**src/rtl/hamming15_serial_tx_pkg.sv**
```systemverilog
// Shared definitions for the Hamming(15,11) serial transmitter and its
// future receiver/checker: frame length, FSM encodings, and the
// data-to-codeword position mapping.
// Optional feature macro: HAMMING_SECDED_EN appends an overall-parity bit
// as codeword position 16.
package hamming15_serial_tx_pkg;

  // Data and parity widths of the base Hamming(15,11) code
  localparam int DATA_LEN = 11;
  localparam int PAR_LEN  = 4;
  localparam int BASE_LEN = 15;

  // Serialised frame length: 15 positions, or 16 with the overall parity bit
`ifdef HAMMING_SECDED_EN
  localparam int CW_LEN = 16;
`else
  localparam int CW_LEN = 15;
`endif

  // Position counter covers 0..CW_LEN-1; gap counter covers 0..7
  localparam int CNT_W     = 4;
  localparam int GAP_CNT_W = 3;

  // Transmitter FSM encodings
  typedef enum logic [1:0] {
    IDLE  = 2'd0,
    SHIFT = 2'd1,
    GAP   = 2'd2
  } state_t;

  // Codeword position (1-based) carrying d[i]; parity bits own 1, 2, 4, 8
  localparam int DATA_POS [DATA_LEN] = '{3, 5, 6, 7, 9, 10, 11, 12, 13, 14, 15};

  // Data bits covered by each parity bit, index k -> p(2^k).
  // Bit i is set when DATA_POS[i] has bit k set:
  //   p1: d0 d1 d3 d4 d6 d8 d10  p2: d0 d2 d3 d5 d6 d9 d10
  //   p4: d1 d2 d3 d7 d8 d9 d10  p8: d4..d10
  localparam logic [DATA_LEN-1:0] PAR_MASK [PAR_LEN] = '{
    11'h55B,
    11'h66D,
    11'h78E,
    11'h7F0
  };

endpackage

```
**src/rtl/hamming15_parity.sv**
```systemverilog
// Combinational Hamming(15,11) encoder: computes the four even-parity bits
// and assembles the 15-bit codeword. codeword[i-1] holds position i.
// Shared with the receiver/checker, so it is independent of the
// HAMMING_SECDED_EN macro; the overall parity bit is added by the caller.
module hamming15_parity
  import hamming15_serial_tx_pkg::*;
(
  input  logic [DATA_LEN-1:0] data,
  output logic [PAR_LEN-1:0]  parity,
  output logic [BASE_LEN-1:0] codeword
);

  // Parity bits: even parity over the data bits they cover, placed at
  // power-of-two positions 1, 2, 4, 8
  for (genvar gi = 0; gi < PAR_LEN; gi++) begin : g_par
    assign parity[gi]                 = ^(data & PAR_MASK[gi]);
    assign codeword[(1 << gi) - 1]    = parity[gi];
  end

  // Data bits fill the remaining non-power-of-two positions in order
  for (genvar gi = 0; gi < DATA_LEN; gi++) begin : g_data
    assign codeword[DATA_POS[gi] - 1] = data[gi];
  end

endmodule

```
**src/rtl/hamming15_serial_tx.sv**
```systemverilog
// Hamming(15,11) serial transmitter: accepts an 11-bit word, encodes it and
// shifts the codeword out LSB-first (position 1 first), one bit per clock.
// parity_out holds the parity of the frame in flight until the next accept.
// Optional feature macro: HAMMING_SECDED_EN adds position 16 (overall parity)
// to each frame and exposes it on ser_overall.
module hamming15_serial_tx
  import hamming15_serial_tx_pkg::*;
#(
  parameter int DATA_W     = 11,
  parameter int PAR_W      = 4,
  parameter int GAP_CYCLES = 0
) (
  input  logic              clock,
  input  logic              clear,
  input  logic [DATA_W-1:0] in_data,
  input  logic              in_valid,
  output logic              in_ready,
  output logic              ser_out,
  output logic              ser_valid,
  output logic              ser_first,
  output logic              ser_last,
  output logic [PAR_W-1:0]  parity_out,
  output logic              busy
`ifdef HAMMING_SECDED_EN
  ,
  output logic              ser_overall
`endif
);

  // The code is fixed; reject any other geometry at elaboration
  if (DATA_W != DATA_LEN) begin : g_bad_data_w
    $error("hamming15_serial_tx: DATA_W must be 11");
  end
  if (PAR_W != PAR_LEN) begin : g_bad_par_w
    $error("hamming15_serial_tx: PAR_W must be 4");
  end
  if (GAP_CYCLES < 0 || GAP_CYCLES > 7) begin : g_bad_gap
    $error("hamming15_serial_tx: GAP_CYCLES must be in 0..7");
  end

  localparam bit                   NO_GAP   = (GAP_CYCLES == 0);
  localparam logic [GAP_CNT_W-1:0] GAP_LAST = (GAP_CYCLES > 0) ?
                                              GAP_CNT_W'(GAP_CYCLES - 1) :
                                              '0;
  localparam logic [CNT_W-1:0]     LAST_POS = CNT_W'(CW_LEN - 1);

  state_t               state_reg,  state_next;
  logic [CNT_W-1:0]     cnt_reg,    cnt_next;
  logic [CW_LEN-1:0]    shift_reg,  shift_next;
  logic [GAP_CNT_W-1:0] gap_reg,    gap_next;
  logic [PAR_LEN-1:0]   parity_reg, parity_next;

  logic [PAR_LEN-1:0]   parity_calc;
  logic [BASE_LEN-1:0]  codeword_calc;
  logic [CW_LEN-1:0]    frame_word;
  logic                 last_pos;
  logic                 accept;

  hamming15_parity u_parity (
    .data     (in_data),
    .parity   (parity_calc),
    .codeword (codeword_calc)
  );

`ifdef HAMMING_SECDED_EN
  logic overall_reg, overall_next;
  logic overall_calc;

  // Overall parity makes the whole 16-bit frame even
  assign overall_calc = ^codeword_calc;
  assign frame_word   = {overall_calc, codeword_calc};
  assign ser_overall  = overall_reg;
`else
  assign frame_word   = codeword_calc;
`endif

  // Handshake: the acceptance window is IDLE, plus the final position of a
  // frame when no gap follows, which gives bubble-free back-to-back frames
  assign last_pos = (state_reg == SHIFT) && (cnt_reg == LAST_POS);
  assign in_ready = (state_reg == IDLE) || (last_pos && NO_GAP);
  assign accept   = in_valid && in_ready;

  // Serial outputs decode directly from registered state; ser_out is
  // forced low outside a frame
  assign ser_valid  = (state_reg == SHIFT);
  assign ser_out    = ser_valid && shift_reg[0];
  assign ser_first  = ser_valid && (cnt_reg == '0);
  assign ser_last   = last_pos;
  assign parity_out = parity_reg;
  assign busy       = (state_reg != IDLE);

  // FSM state register
  always_ff @(posedge clock or negedge clear) begin
    if (!clear) begin
      state_reg <= IDLE;
    end else begin
      state_reg <= state_next;
    end
  end

  // Next-state and datapath update; an accept always (re)loads the frame
  always_comb begin
    state_next  = state_reg;
    cnt_next    = cnt_reg;
    shift_next  = shift_reg;
    gap_next    = gap_reg;
    parity_next = parity_reg;

    case (state_reg)
      IDLE: begin
        cnt_next   = '0;
        shift_next = '0;
      end
      SHIFT: begin
        if (!last_pos) begin
          shift_next = shift_reg >> 1;
          cnt_next   = cnt_reg + 1'b1;
        end else begin
          shift_next = '0;
          cnt_next   = '0;
          gap_next   = '0;
          state_next = NO_GAP ? IDLE : GAP;
        end
      end
      GAP: begin
        if (gap_reg == GAP_LAST) begin
          gap_next   = '0;
          state_next = IDLE;
        end else begin
          gap_next = gap_reg + 1'b1;
        end
      end
      default: begin
        state_next = IDLE;
        cnt_next   = '0;
        shift_next = '0;
        gap_next   = '0;
      end
    endcase

    if (accept) begin
      state_next  = SHIFT;
      cnt_next    = '0;
      shift_next  = frame_word;
      parity_next = parity_calc;
    end
  end

  // Datapath registers: position counter, shifter, gap counter, held parity
  always_ff @(posedge clock or negedge clear) begin
    if (!clear) begin
      cnt_reg    <= '0;
      shift_reg  <= '0;
      gap_reg    <= '0;
      parity_reg <= '0;
    end else begin
      cnt_reg    <= cnt_next;
      shift_reg  <= shift_next;
      gap_reg    <= gap_next;
      parity_reg <= parity_next;
    end
  end

`ifdef HAMMING_SECDED_EN
  // Overall parity is held alongside parity_out for the frame in flight
  always_comb begin
    overall_next = overall_reg;
    if (accept) begin
      overall_next = overall_calc;
    end
  end

  // Held overall parity register
  always_ff @(posedge clock or negedge clear) begin
    if (!clear) begin
      overall_reg <= 1'b0;
    end else begin
      overall_reg <= overall_next;
    end
  end
`endif

endmodule

```
**config.mk**
```make
export PLATFORM = ihp-sg13g2
export DESIGN_NAME = hamming15_serial_tx
export DESIGN_NICKNAME = d
export VERILOG_FILES = /design/src/rtl/hamming15_serial_tx_pkg.sv /design/src/rtl/hamming15_parity.sv /design/src/rtl/hamming15_serial_tx.sv
export SDC_FILE = /design/constraint.sdc
export NUM_CORES = 1
export LEC_CHECK = 0
export ABC_AREA = 1
export ABC_CLOCK_PERIOD_IN_PS = 1210
export BUFFER_PORTS_ARGS = -buffer_cell sg13g2_buf_2
export CELL_PAD_IN_SITES_DETAIL_PLACEMENT = 1
export CELL_PAD_IN_SITES_GLOBAL_PLACEMENT = 2
export CORE_ASPECT_RATIO = 0.9
export CORE_MARGIN = 20
export CORE_UTILIZATION = 30
export DETAILED_ROUTE_END_ITERATION = 10
export PLACE_DENSITY_LB_ADDON = 0.08
export SYNTH_ARGS = -nofsm -noshare
export SYNTH_HDL_FRONTEND = slang
export SYNTH_SLANG_ARGS = --single-unit
```
**constraint.sdc**
```tcl
create_clock -name clock -period 1.21 [get_ports clock]
set_clock_uncertainty 0.2 [all_clocks]
set_input_delay 0.121 -clock clock [delete_from_list [all_inputs] [get_ports clock]]
set_output_delay 0.121 -clock clock [all_outputs]
set_load 0.02 [all_outputs]
```
==> impl_summary.log, run 1 <==
INFO  metric synth.largest_area_cell = sg13g2_dfrbpq_1
INFO  metric syn_area = between 0.002 and 0.0025 mm2
INFO  metric grt_pass1_wl = 8060 um
INFO  metric grt_setup_unrepaired = true
INFO  metric result_of_the_run = finished, final reports clean
INFO  metric global_route.usage.metal3 = under 10%
INFO  metric dieArea = between 0.015 and 0.02 mm2
INFO  metric cp-start-kind = flop
INFO  metric drt_first_iter_violations = 33
INFO  metric crit_fanout = 4
INFO  metric via_count = 1126
INFO  metric power_density_normalized_to_cell_area = 909 mW/mm2
INFO  metric globalplace.congestion = between 0.4 and 0.5
INFO  metric io_buffer_count = 23
INFO  metric criticalPathCategory = reg -> reg
INFO  metric h_tree_lvl_count = 2
INFO  metric synth_fp_nets = 180
INFO  metric worst-r2r-cell-count = 8
INFO  metric routed_via_density = 5.26
INFO  metric post_route_worst_setup_slack = 0.0382 ns
INFO  metric pre_cts_slack = -0.0137 ns
INFO  metric drt_pre_antenna_iters = 4
INFO  metric synth_xor_xnor_area_share = 13.7%
INFO  metric route.antenna.remaining_nets = 0
INFO  metric tightestPinTransition = 0.197 ns
INFO  metric synth-warning-count = 1
INFO  metric area.growth.synth_to_final = 24.1%
INFO  metric final_cells = 214
INFO  metric drv_fanout = 0
INFO  metric synth_area_leaders = sg13g2_dfrbpq_1 48%, sg13g2_nand2_1 19%, sg13g2_xnor2_1 9.0%, sg13g2_xor2_1 4.8%, sg13g2_o21ai_1 4.1%
INFO  metric grt-busiest-layer = Metal2
INFO  metric synth_compound_area_share = 5.07%
INFO  metric final.hold.worst_slack = 0.00545 ns
INFO  metric power_frac_seq = 58.6%
INFO  metric clk_pwr_share = 11.7%
INFO  metric synth.ff_latch_count = 24
INFO  metric max-vdd-ir-drop = about 0.010 V
INFO  metric clk_latency = about 0.19 ns
INFO  metric setup_viol_count_final = 0
INFO  metric filler_cell_count = approximately 550
INFO  metric final_number_of_max_transition_violations = 0
INFO  metric yosysTopAreaCellShare = about 48%
INFO  metric cts.clk_slew.worst_paths = 0.05 ns
INFO  metric global_route.usage.metal4 = 0%
INFO  metric setup.worst_path.end_class = flop
INFO  metric grt_antenna_before_repair = 0
INFO  metric nets = between 200 and 250
INFO  metric final_layout_size_suffix_gt1_share = 22.9%
INFO  metric synth.distinct_cells = 19
INFO  metric timing.max_slew.rel_slack = slightly above 90%
INFO  metric grt_util_metal2 = around 11%
INFO  metric synth-main-ff-cell = sg13g2_dfrbpq_1
INFO  metric final.period_utilization = 96.8%
INFO  metric drv_cap = 0
INFO  metric cts_made_buffers = 5
INFO  metric grt_pass1_vias = 1248
INFO  metric remaining_drc_errors = 0
INFO  metric worst-endpoint-arrival = roughly 1 ns
INFO  metric finalCriticalPeriod = around 1.2 ns
INFO  metric avgRoutedWirePerCell = 24.0 um
INFO  metric post-place-cells = 195
INFO  metric min_delay_path_depth = 3
INFO  metric worst_ep_required_time = 1.07 ns
INFO  metric power.total = 2.74 mW
INFO  metric fp.coreArea = 0.00751 mm2
INFO  metric worst_hold_path_type = in -> reg
INFO  metric yosys.area_share.simple = 26.4%
INFO  metric placedInstanceArea = 0.00268 mm2
INFO  metric finalHoldViolations = 0
INFO  metric placementRows = 21
INFO  metric standby_leakage_power = 275 nW
INFO  metric antenna-diode-count = 0
INFO  metric synth-seq-area-share = around half
INFO  metric post-route-cell-area = 0.00302 mm2
INFO  metric top_level_ports = 24
INFO  metric power_frac_comb = 29.7%
INFO  metric syn_area_per_cell = 14.6 um2
INFO  metric final_common_cell = sg13g2_nand2_1
INFO  metric largest_family_of_logic_cells_by_synthesized_area = simple AND/OR/NAND/NOR gates
INFO  metric dp_hpwl = 4130 um
INFO  metric clk_root_buffer_cell = sg13g2_buf_4
INFO  metric most-common-layout-cells = 60 x sg13g2_nand2_1, 26 x sg13g2_buf_2, 22 x sg13g2_dfrbpq_1
INFO  metric power.net_switching = about 0.7 mW
INFO  metric cts_buffer_depth = 2
INFO  metric initial_core_util = roughly a third
INFO  metric tapcell.inserted = 0
INFO  metric die_width = ~130 um
INFO  metric global_route.usage.total = under 10%
INFO  metric sw_share = roughly a quarter
INFO  metric cell_internal_power_dissipation = 2.03 mW
INFO  metric grt_max_degree = 9
INFO  metric clock_tree_from_tritoncts = built
INFO  metric netlist_instances = 166
INFO  metric largest_register_ffs = 15
INFO  metric clock-sinks = 24
INFO  metric postRouteWirelength = 5140 um
INFO  metric yosys-mux-area-fraction = 0%
INFO  metric max_freq = 853 MHz
INFO  metric globalRouteOverflowTotal = 0
INFO  metric chipHeight = approximately 130 um
-- timing repair --
item / 4_1_cts / 5_1_grt
pin swaps: 1 / 10
hold buffers: 11 / 0
hold endpoints to repair: 14 / 0
gates resized for setup: 2 / 12
setup buffers: 3 / 0
setup endpoints to repair: 4 / 14
-- Yosys cell counts (2+ instances only) --
| library cell | instances |
|---|---|
| sg13g2_nand2_1 | 62 |
| sg13g2_nand2_2 | 4 |
| sg13g2_nor3_1 | 2 |
| sg13g2_o21ai_1 | 11 |
| sg13g2_xor2_1 | 8 |
| sg13g2_dfrbpq_1 | 24 |
| sg13g2_nand3_1 | 7 |
| sg13g2_xnor2_1 | 15 |
| sg13g2_inv_1 | 18 |
| sg13g2_nor2_1 | 6 |
-- metal layers --
layer / part of all wire, % / wire length (um) / vias to the layer above
Metal3: 45 / 2320 / 4
Metal5: 0 / 0 / -
Metal1: - / - / 622
Metal4: 0.45 / 23 / 0
Metal2: 54 / 2800 / 500
-- power by group through the flow --
stage | Sequential [mW] | Clock (mW) | Combinational (mW)
after CTS | 1.60 | 0.328 | 0.814
after floorplan | 1.64 | 0 | 0.434
after global placement | 1.61 | 0 | 0.743
after detailed placement | 1.61 | 0 | 0.752
final | 1.61 | 0.320 | 0.815
after global routing | 1.62 | 0.353 | 0.915
-- critical path, stage by stage (launching register included) --
cell	delay, ns
sg13g2_dfrbpq_2	0.20
sg13g2_nand2_2	0.07
sg13g2_nor2_2	0.07
sg13g2_nand2_2	0.08
sg13g2_a21oi_2	0.13
sg13g2_buf_2	0.13
sg13g2_buf_2	0.08
sg13g2_nand2_1	0.05
sg13g2_o21ai_1	0.04
-- final timing paths --
path / to / slack (ns) / from
max: shift_reg[11] / 0.04 / cnt_reg[1]
min: shift_reg[10] / 0.005 / in_data[6]
max reg2reg: shift_reg[11] / 0.04 / cnt_reg[1]
min reg2reg: shift_reg[10] / 0.08 / shift_reg[11]
max in group asynchronous: shift_reg[1] / 0.28 / clear
min in group asynchronous: cnt_reg[2] / 0.32 / clear
-- area by class of cell --
cell class / instances / area [um2] / area share, %
multi-input combinational: 119 / 1110 / 36.7
clock buffer: 5 / 72.6 / 2.41
inverter: 20 / 116 / 3.85
timing repair buffer: 46 / 543 / 18.0
sequential: 24 / 1180 / 39.1
-- cell families (layout without fill, tap and decap cells) --
group,after synthesis,in the layout
flip-flops,24,24
AND/OR/NAND/NOR,83,83
AO/OA/AOI/OAI,13,13
buffers and inverters,23,71
XOR/XNOR,23,23
-- per-stage QoR --
stage | setup TNS (ns) | utilization [%]
detailed placement | -0.0184 | 35.7
floorplan | 0 | -
global route | -0.186 | 40.2
finish | 0 | 40.2
CTS | 0 | 39.6
global placement | 0 | 35.7
(Power assumes the default switching activity.)
==> inputs of run 2 (changes only) <==
--- a/config.mk
+++ b/config.mk
@@ -6,7 +6,7 @@
 export NUM_CORES = 1
 export LEC_CHECK = 0
 export ABC_AREA = 1
-export ABC_CLOCK_PERIOD_IN_PS = 1210
+export ABC_CLOCK_PERIOD_IN_PS = 1280
 export BUFFER_PORTS_ARGS = -buffer_cell sg13g2_buf_2
 export CELL_PAD_IN_SITES_DETAIL_PLACEMENT = 1
 export CELL_PAD_IN_SITES_GLOBAL_PLACEMENT = 2
@@ -14,6 +14,7 @@
 export CORE_MARGIN = 20
 export CORE_UTILIZATION = 30
 export DETAILED_ROUTE_END_ITERATION = 10
+export MAX_ROUTING_LAYER = Metal4
 export PLACE_DENSITY_LB_ADDON = 0.08
 export SYNTH_ARGS = -nofsm -noshare
 export SYNTH_HDL_FRONTEND = slang
==> constraint.sdc (replaced) <==
create_clock -name clock -period 1.28 [get_ports clock]
set_clock_uncertainty 0.2 [all_clocks]
set_input_delay 0.128 -clock clock [delete_from_list [all_inputs] [get_ports clock]]
set_output_delay 0.128 -clock clock [all_outputs]
set_load 0.02 [all_outputs]
==> run 2 against run 1 <==
Cell count is 1.9% lower. Worst hold slack lost 0.0025 ns. Via count shrank 2.8%. Wire length shrank 5.0%. Die area is the same. Sequential share of layout area is 0.91 points higher. Count of clock-buffer cells in the layout is the same. Total power is 7.7% lower. First-iteration DRC count down 24%. Non-clock buffer count decreased by 4. Setup slack improved by 0.014 ns. Clock power decreased by 7.5%.
==> impl_summary.log, run 2 (synthesis gave the netlist of run 1 again) <==
INFO  metric result_of_the_run = finished, final reports clean (unchanged)
INFO  metric min_delay_path_depth = 3 (unchanged)
INFO  metric antenna-diode-count = 0 (unchanged)
INFO  metric fp.coreArea = 0.00751 mm2 (unchanged)
INFO  metric route.antenna.remaining_nets = 0 (unchanged)
INFO  metric post-route-cell-area = 0.00295 mm2 (was 0.00302 mm2)
INFO  metric criticalPathCategory = in -> reg (was reg -> reg)
INFO  metric clock-sinks = 24 (unchanged)
INFO  metric drt_first_iter_violations = 25 (was 33)
INFO  metric chipHeight = 125 um (unchanged)
INFO  metric die_width = 135 um (unchanged)
INFO  metric via_count = 1095 (was 1126)
INFO  metric max_freq = 815 MHz
INFO  metric globalRouteOverflowTotal = 0 (unchanged)
INFO  metric standby_leakage_power = 279 nW (was 275 nW)
INFO  metric grt_util_metal2 = 10.7% (was 10.8%)
INFO  metric metal3_length = 2130 um (was 2320 um)
INFO  metric final_common_cell = sg13g2_nand2_1 (unchanged)
INFO  metric clock_tree_from_tritoncts = built (unchanged)
INFO  metric cts_made_buffers = 5 (unchanged)
INFO  metric setup_tns = 0 ns (unchanged)
INFO  metric finalCriticalPeriod = between 1 and 1.5 ns
INFO  metric worst_ep_required_time = 1.15 ns (was 1.07 ns)
INFO  metric top_level_ports = 24 (unchanged)
INFO  metric max-vdd-ir-drop = 0.00686 V (was 0.0103 V)
INFO  metric routed_via_density = 5.21 (was 5.26)
INFO  metric remaining_drc_errors = 0 (unchanged)
INFO  metric largest_register_ffs = 15 (unchanged)
INFO  metric clk_latency = 0.19 ns (about the same)
INFO  metric reg2reg_slack = 0.12 ns (was 0.04 ns)
INFO  metric worst-r2r-cell-count = 7 (was 8)
INFO  metric globalplace.congestion = 0.591 (was 0.481)
INFO  metric grt_setup_unrepaired = false (was true)
INFO  metric crit_fanout = 5 (was 4)
INFO  metric placementRows = 21 (unchanged)
INFO  metric clk_root_buffer_cell = sg13g2_buf_4 (unchanged)
INFO  metric hold-path-endpoint = shift_reg[4] (was shift_reg[10])
INFO  metric cts_buffer_depth = 2 (unchanged)
INFO  metric cp-start-kind = input port (was flop)
INFO  metric drv_fanout = 0 (unchanged)
INFO  metric setup.worst_path.end_class = flop (unchanged)
INFO  metric final_cells = 210 (was 214)
INFO  metric drt_pre_antenna_iters = 4 (unchanged)
INFO  metric worst_hold_path_type = in -> reg (unchanged)
INFO  metric timing.max_slew.rel_slack = 91.0% (was 92.2%)
INFO  metric wl_metal2 = 2730 um (was 2800 um)
INFO  metric final.hold.worst_slack = 0.00295 ns (was 0.00545 ns)
INFO  metric cts.clk_slew.worst_paths = 0.04 ns (was 0.05 ns)
INFO  metric post-place-cells = 194 (was 195)
INFO  metric placedInstanceArea = 0.00266 mm2 (was 0.00268 mm2)
INFO  metric tightestPinTransition = 0.225 ns (was 0.197 ns)
INFO  metric grt_pass1_wl = 8080 um (was 8060 um)
INFO  metric crit_path_start = in_data[4] (was cnt_reg[1])
INFO  metric initial_core_util = 32.4% (unchanged)
INFO  metric dieArea = 0.0169 mm2 (unchanged)
INFO  metric timing.rr.end = parity_out[0] (was shift_reg[11])
INFO  metric power_density_normalized_to_cell_area = 858 mW/mm2 (was 909 mW/mm2)
INFO  metric io_buffer_count = 23 (unchanged)
INFO  metric area.growth.synth_to_final = 21.3% (was 24.1%)
INFO  metric hp-start = in_data[1] (was in_data[6])
INFO  metric global_route.usage.metal4 = 0% (unchanged)
INFO  metric drv_cap = 0 (unchanged)
INFO  metric grt_max_degree = 9 (unchanged)
INFO  metric reg2reg_from = cnt_reg[1] (unchanged)
INFO  metric final.period_utilization = between 90 and 100%
INFO  metric global_route.usage.metal3 = 7.01% (was 7.22%)
INFO  metric final_layout_size_suffix_gt1_share = 21.0% (was 22.9%)
INFO  metric dr_wl_metal4 = 30 um (was 23 um)
INFO  metric grt_pass1_vias = 1280 (was 1248)
INFO  metric final_number_of_max_transition_violations = 0 (unchanged)
INFO  metric finalHoldViolations = 0 (unchanged)
INFO  metric grt-busiest-layer = Metal2 (unchanged)
INFO  metric setup_viol_count_final = 0 (unchanged)
INFO  metric nets = 226 (was 230)
INFO  metric avgRoutedWirePerCell = 23.3 um (was 24.0 um)
INFO  metric most-common-layout-cells = 59 x sg13g2_nand2_1, 22 x sg13g2_dfrbpq_1, 21 x sg13g2_buf_2 (was 60 x sg13g2_nand2_1, 26 x sg13g2_buf_2, 22 x sg13g2_dfrbpq_1)
INFO  metric postRouteWirelength = 4890 um (was 5140 um)
INFO  metric global_route.usage.total = 6.00% (was 4.41%)
INFO  metric dp_hpwl = 3900 um (was 4130 um)
INFO  metric tapcell.inserted = 0 (unchanged)
INFO  metric worst-endpoint-arrival = 1.10 ns (was 1.03 ns)
INFO  metric h_tree_lvl_count = 2 (unchanged)
INFO  metric grt_antenna_before_repair = 0 (unchanged)
## run 2: where the power goes
group          switching [mW]  total, mW  internal (mW)
clock                   0.152      0.296          0.144
combinational           0.419      0.719          0.300
sequential             0.0832       1.52           1.43
## run 2: critical path: stages
cell and delay [ns]:
sg13g2_dlygate4sd3_1 0.36, sg13g2_buf_2 0.11, sg13g2_xor2_1 0.13, sg13g2_xnor2_1 0.12, sg13g2_nand2_1 0.04, sg13g2_nand3_1 0.14, sg13g2_nand2_1 0.07
## run 2: what timing repair did
action / in CTS / in global routing
pin swaps: 0 / 13
gates resized for setup: 1 / 13
setup endpoints to repair: 1 / 12
hold endpoints to repair: 15 / 2
setup buffers: 0 / 3
hold buffers: 11 / 2
## run 2: cell type report
type	instances	area (um2)
Timing Repair Buffer	42	468
Clock buffer	5	72.6
Inverter	20	118
Fill cell	559	4560
Sequential cell	24	1180
Multi-Input combinational cell	119	1110
## run 2: layer usage
metal   up-vias  share of wire, %
Metal2      480                56
Metal3        2                44
Metal4        0              0.61
Metal5        -                 0
Metal1      613                 -
## run 2: worst max-delay path by stage
| stage | end | slack [ns] | depth (start not counted) |
|---|---|---|---|
| final | parity_out[0] | 0.05 | 7 |
| after global routing | parity_out[1] | 0.0007 | 7 |
| after CTS | in_ready | 0.0008 | 6 |
| after detailed placement | shift_reg[12] | 0.06 | 7 |
| after global placement | parity_out[3] | 0.1 | 8 |
| after floorplan | parity_out[1] | 0.08 | 7 |
## run 2: through the flow
step	total power, mW	util [%]	setup slack, ns
final	2.53	39.3	0.0523
after global routing	2.69	39.3	0.000703
after CTS	2.55	38.8	0.000848
after detailed placement	2.22	35.4	0.0607
after global placement	2.21	35.4	0.0951
after floorplan	1.96	-	0.0751
==> inputs of run 3 (changes only) <==
==> constraint.sdc (replaced) <==
create_clock -name clock -period 1.28 [get_ports clock]
set_clock_uncertainty 0.2 [all_clocks]
set_input_delay 0.384 -clock clock [delete_from_list [all_inputs] [get_ports clock]]
set_output_delay 0.384 -clock clock [all_outputs]
set_load 0.02 [all_outputs]
==> run 3 against run 2 <==
Via count increased by 5.5%. Core utilization increased by 1.8 points. Global-route usage increased by 0.38 points. Clock power about the same. The run now ends with negative setup slack unresolved. Non-clock buffer count increased by 19. Critical path type is now reg -> out. Total power increased by 6.5%. Wire length increased by 7.6%. Sequential power about the same.
==> impl_summary.log, run 3 (synthesis gave the netlist of run 1 again) <==
INFO  metric postLayoutCoreUtil = 41.0% (was 39.3%)
INFO  metric worst-endpoint-arrival = 0.74 ns (was 1.10 ns)
INFO  metric final.period_utilization = 103% (was 95.9%)
INFO  metric drt_first_iter_violations = 35 (was 25)
INFO  metric cts_buffer_depth = 2 (unchanged)
INFO  metric placedInstanceArea = 0.00281 mm2 (was 0.00266 mm2)
INFO  metric clk_root_buffer_cell = sg13g2_buf_4 (unchanged)
INFO  metric power_frac_comb = 32.5% (was 28.4%)
INFO  metric finalHoldViolations = 0 (unchanged)
INFO  metric reg2reg_from = cnt_reg[0] (was cnt_reg[1])
INFO  metric timing.max_slew.rel_slack = 93.1% (was 91.0%)
INFO  metric criticalPathCategory = reg -> out (was in -> reg)
INFO  metric clk_latency = 0.19 ns (about the same)
INFO  metric result_of_the_run = finished, violations left (was finished, final reports clean)
INFO  metric power_density_normalized_to_cell_area = 874 mW/mm2 (was 858 mW/mm2)
INFO  metric violations = negative setup slack
INFO  metric globalplace.congestion = 0.596 (was 0.591)
INFO  metric via_count = 1155 (was 1095)
INFO  metric tightestPinTransition = 0.173 ns (was 0.225 ns)
INFO  metric globalRouteOverflowTotal = 0 (unchanged)
INFO  metric fp.coreArea = 0.00751 mm2 (unchanged)
INFO  metric grt_max_degree = 9 (unchanged)
INFO  metric clock-sinks = 24 (unchanged)
INFO  metric post-route-cell-area = 0.00308 mm2 (was 0.00295 mm2)
INFO  metric top_level_ports = 24 (unchanged)
INFO  metric final_common_cell = sg13g2_nand2_1 (unchanged)
INFO  metric largest_register_ffs = 15 (unchanged)
INFO  metric postRouteWirelength = 5250 um (was 4890 um)
INFO  metric power.net_switching = 0.709 mW (was 0.654 mW)
INFO  metric grt_setup_unrepaired = true (was false)
INFO  metric drv_cap = 0 (unchanged)
INFO  metric critical-path-slowest-cell = sg13g2_dfrbpq_2 (was sg13g2_dlygate4sd3_1)
INFO  metric finalCriticalPeriod = 1.32 ns (was 1.23 ns)
INFO  metric placementRows = 21 (unchanged)
INFO  metric antenna-diode-count = 0 (unchanged)
INFO  metric hp-start = shift_reg[13] (was in_data[1])
INFO  metric crit_fanout = 4 (was 5)
INFO  metric grt_pass1_vias = 1317 (was 1280)
INFO  metric standby_leakage_power = 272 nW (was 279 nW)
INFO  metric grt_antenna_before_repair = 0 (unchanged)
INFO  metric setup_viol_count_final = 6 (was 0)
INFO  metric setup.worst_path.end_class = output port (was flop)
INFO  metric dominant_delay_contributor_by_cell_family_on_the_critical_path = flip-flops (was buffers and inverters)
INFO  metric nets = 245 (was 226)
INFO  metric grt_pass1_wl = 8510 um (was 8080 um)
INFO  metric route.antenna.remaining_nets = 0 (unchanged)
INFO  metric global_route.usage.total = 6.38% (was 6.00%)
INFO  metric combined_buffer_and_inverter_count_along_the_critical_path = 2 (unchanged)
INFO  metric critical-path-top-cell-by-count = sg13g2_nand2_2 (was sg13g2_nand2_1)
INFO  metric final_number_of_max_transition_violations = 0 (unchanged)
INFO  metric cell_internal_power_dissipation = 1.98 mW (was 1.88 mW)
INFO  metric slowest_delay = 0.20 ns (was 0.36 ns)
INFO  metric max-vdd-ir-drop = 0.00579 V (was 0.00686 V)
INFO  metric power_frac_seq = 56.5% (was 59.9%)
INFO  metric timing.critical_path.cells = buf_1, nor2b_2, nand2_2, nand2_2, buf_8 (was dlygate4sd3_1, buf_2, xor2_1, xnor2_1, nand2_1, nand3_1, nand2_1)
INFO  metric final_layout_size_suffix_gt1_share = 26.2% (was 21.0%)
INFO  metric tapcell.inserted = 0 (unchanged)
INFO  metric area.growth.synth_to_final = 26.7% (was 21.3%)
INFO  metric initial_core_util = 32.4% (unchanged)
INFO  metric post_route_worst_setup_slack = -0.0412 ns (was 0.0523 ns)
INFO  metric dieArea = 0.0169 mm2 (unchanged)
INFO  metric h_tree_lvl_count = 2 (unchanged)
INFO  metric cts_hold_buffers = 0 (was 11)
INFO  metric chipHeight = 125 um (unchanged)
INFO  metric routed_via_density = 5.04 (was 5.21)
INFO  metric avgRoutedWirePerCell = 22.9 um (was 23.3 um)
INFO  metric pre_cts_slack = -0.160 ns (was 0.0607 ns)
INFO  metric sw_share = 26.3% (was 25.8%)
INFO  metric most-common-layout-cells = 60 x sg13g2_nand2_1, 28 x sg13g2_buf_2, 26 x sg13g2_buf_1 (was 59 x sg13g2_nand2_1, 22 x sg13g2_dfrbpq_1, 21 x sg13g2_buf_2)
INFO  metric die_width = 135 um (unchanged)
INFO  metric cp-start-kind = flop (was input port)
INFO  metric io_buffer_count = 23 (unchanged)
INFO  metric clock_tree_from_tritoncts = built (unchanged)
INFO  metric worst_hold_path_type = reg -> reg (was in -> reg)
INFO  metric max_freq = 757 MHz (was 815 MHz)
INFO  metric final.hold.worst_slack = 0.0850 ns (was 0.00295 ns)
INFO  metric cts.clk_slew.worst_paths = 0.04 ns (about the same)
INFO  metric cts_made_buffers = 5 (unchanged)
INFO  metric clk_pwr_share = 11.0% (was 11.7%)
INFO  metric dp_hpwl = 4160 um (was 3900 um)
INFO  metric power.total = 2.69 mW (was 2.53 mW)
INFO  metric drv_fanout = 0 (unchanged)
INFO  metric remaining_drc_errors = 0 (unchanged)
INFO  metric drt_pre_antenna_iters = 3 (was 4)
INFO  metric crit_path_start = cnt_reg[0] (was in_data[4])
INFO  metric worst_ep_required_time = 0.70 ns (was 1.15 ns)
[run 3: final cells by class]
cell class / instances / area, um2
Sequential cell: 24 / 1180
Inverter: 20 / 122
Timing Repair Buffer: 61 / 590
Multi-Input combinational cell: 119 / 1110
Fill cell: 552 / 4430
Clock buffer: 5 / 72.6
[run 3: power groups by stage]
stage	Sequential, mW	Clock (mW)	Combinational (mW)
after floorplan	1.55	0	0.410
after global placement	1.53	0	0.719
after detailed placement	1.53	0	0.733
after CTS	1.53	0.307	0.805
after global routing	1.54	0.333	0.980
final	1.52	0.297	0.874
[run 3: worst paths after layout]
kind	endpoint	slack [ns]	cells past startpoint
min in group asynchronous	state_reg[0]	0.18	1
max in group asynchronous	shift_reg[1]	0.46	2
worst min register to register	shift_reg[12]	0.08	2
worst max-delay path	in_ready	-0.04	5
worst max register to register	shift_reg[2]	0	10
worst min-delay path	shift_reg[12]	0.08	2
[run 3: per-layer routing]
metal | track usage (%) | vias to the layer above | wire length (um)
Metal1 | - | 649 | -
Metal2 | 11.1 | 504 | 2820
Metal3 | 7.63 | 2 | 2420
Metal4 | 0 | 0 | 10
Metal5 | - | - | 0
[run 3: per-stage QoR]
step	std cells	TNS, ns
detailed placement	209	-0.773
floorplan	166	0
CTS	221	-0.0819
global placement	209	-0.462
global route	229	-1.28
finish	229	-0.0652
[run 3: worst register-to-register path, stage delays in order, from the launching register on]
cell and delay, ns:
sg13g2_dfrbpq_2 0.20, sg13g2_buf_1 0.08, sg13g2_nor2b_2 0.05, sg13g2_nand2_2 0.08
sg13g2_buf_1 0.08, sg13g2_buf_1 0.07, sg13g2_a21oi_2 0.08, sg13g2_buf_8 0.10
sg13g2_inv_4 0.03, sg13g2_buf_4 0.09, sg13g2_o21ai_1 0.10
[run 3: repair_timing]
action,in CTS,in global routing
gates resized for setup,7,11
endpoints found under the setup margin,5,13
pin swaps,0,5
setup buffers,7,8
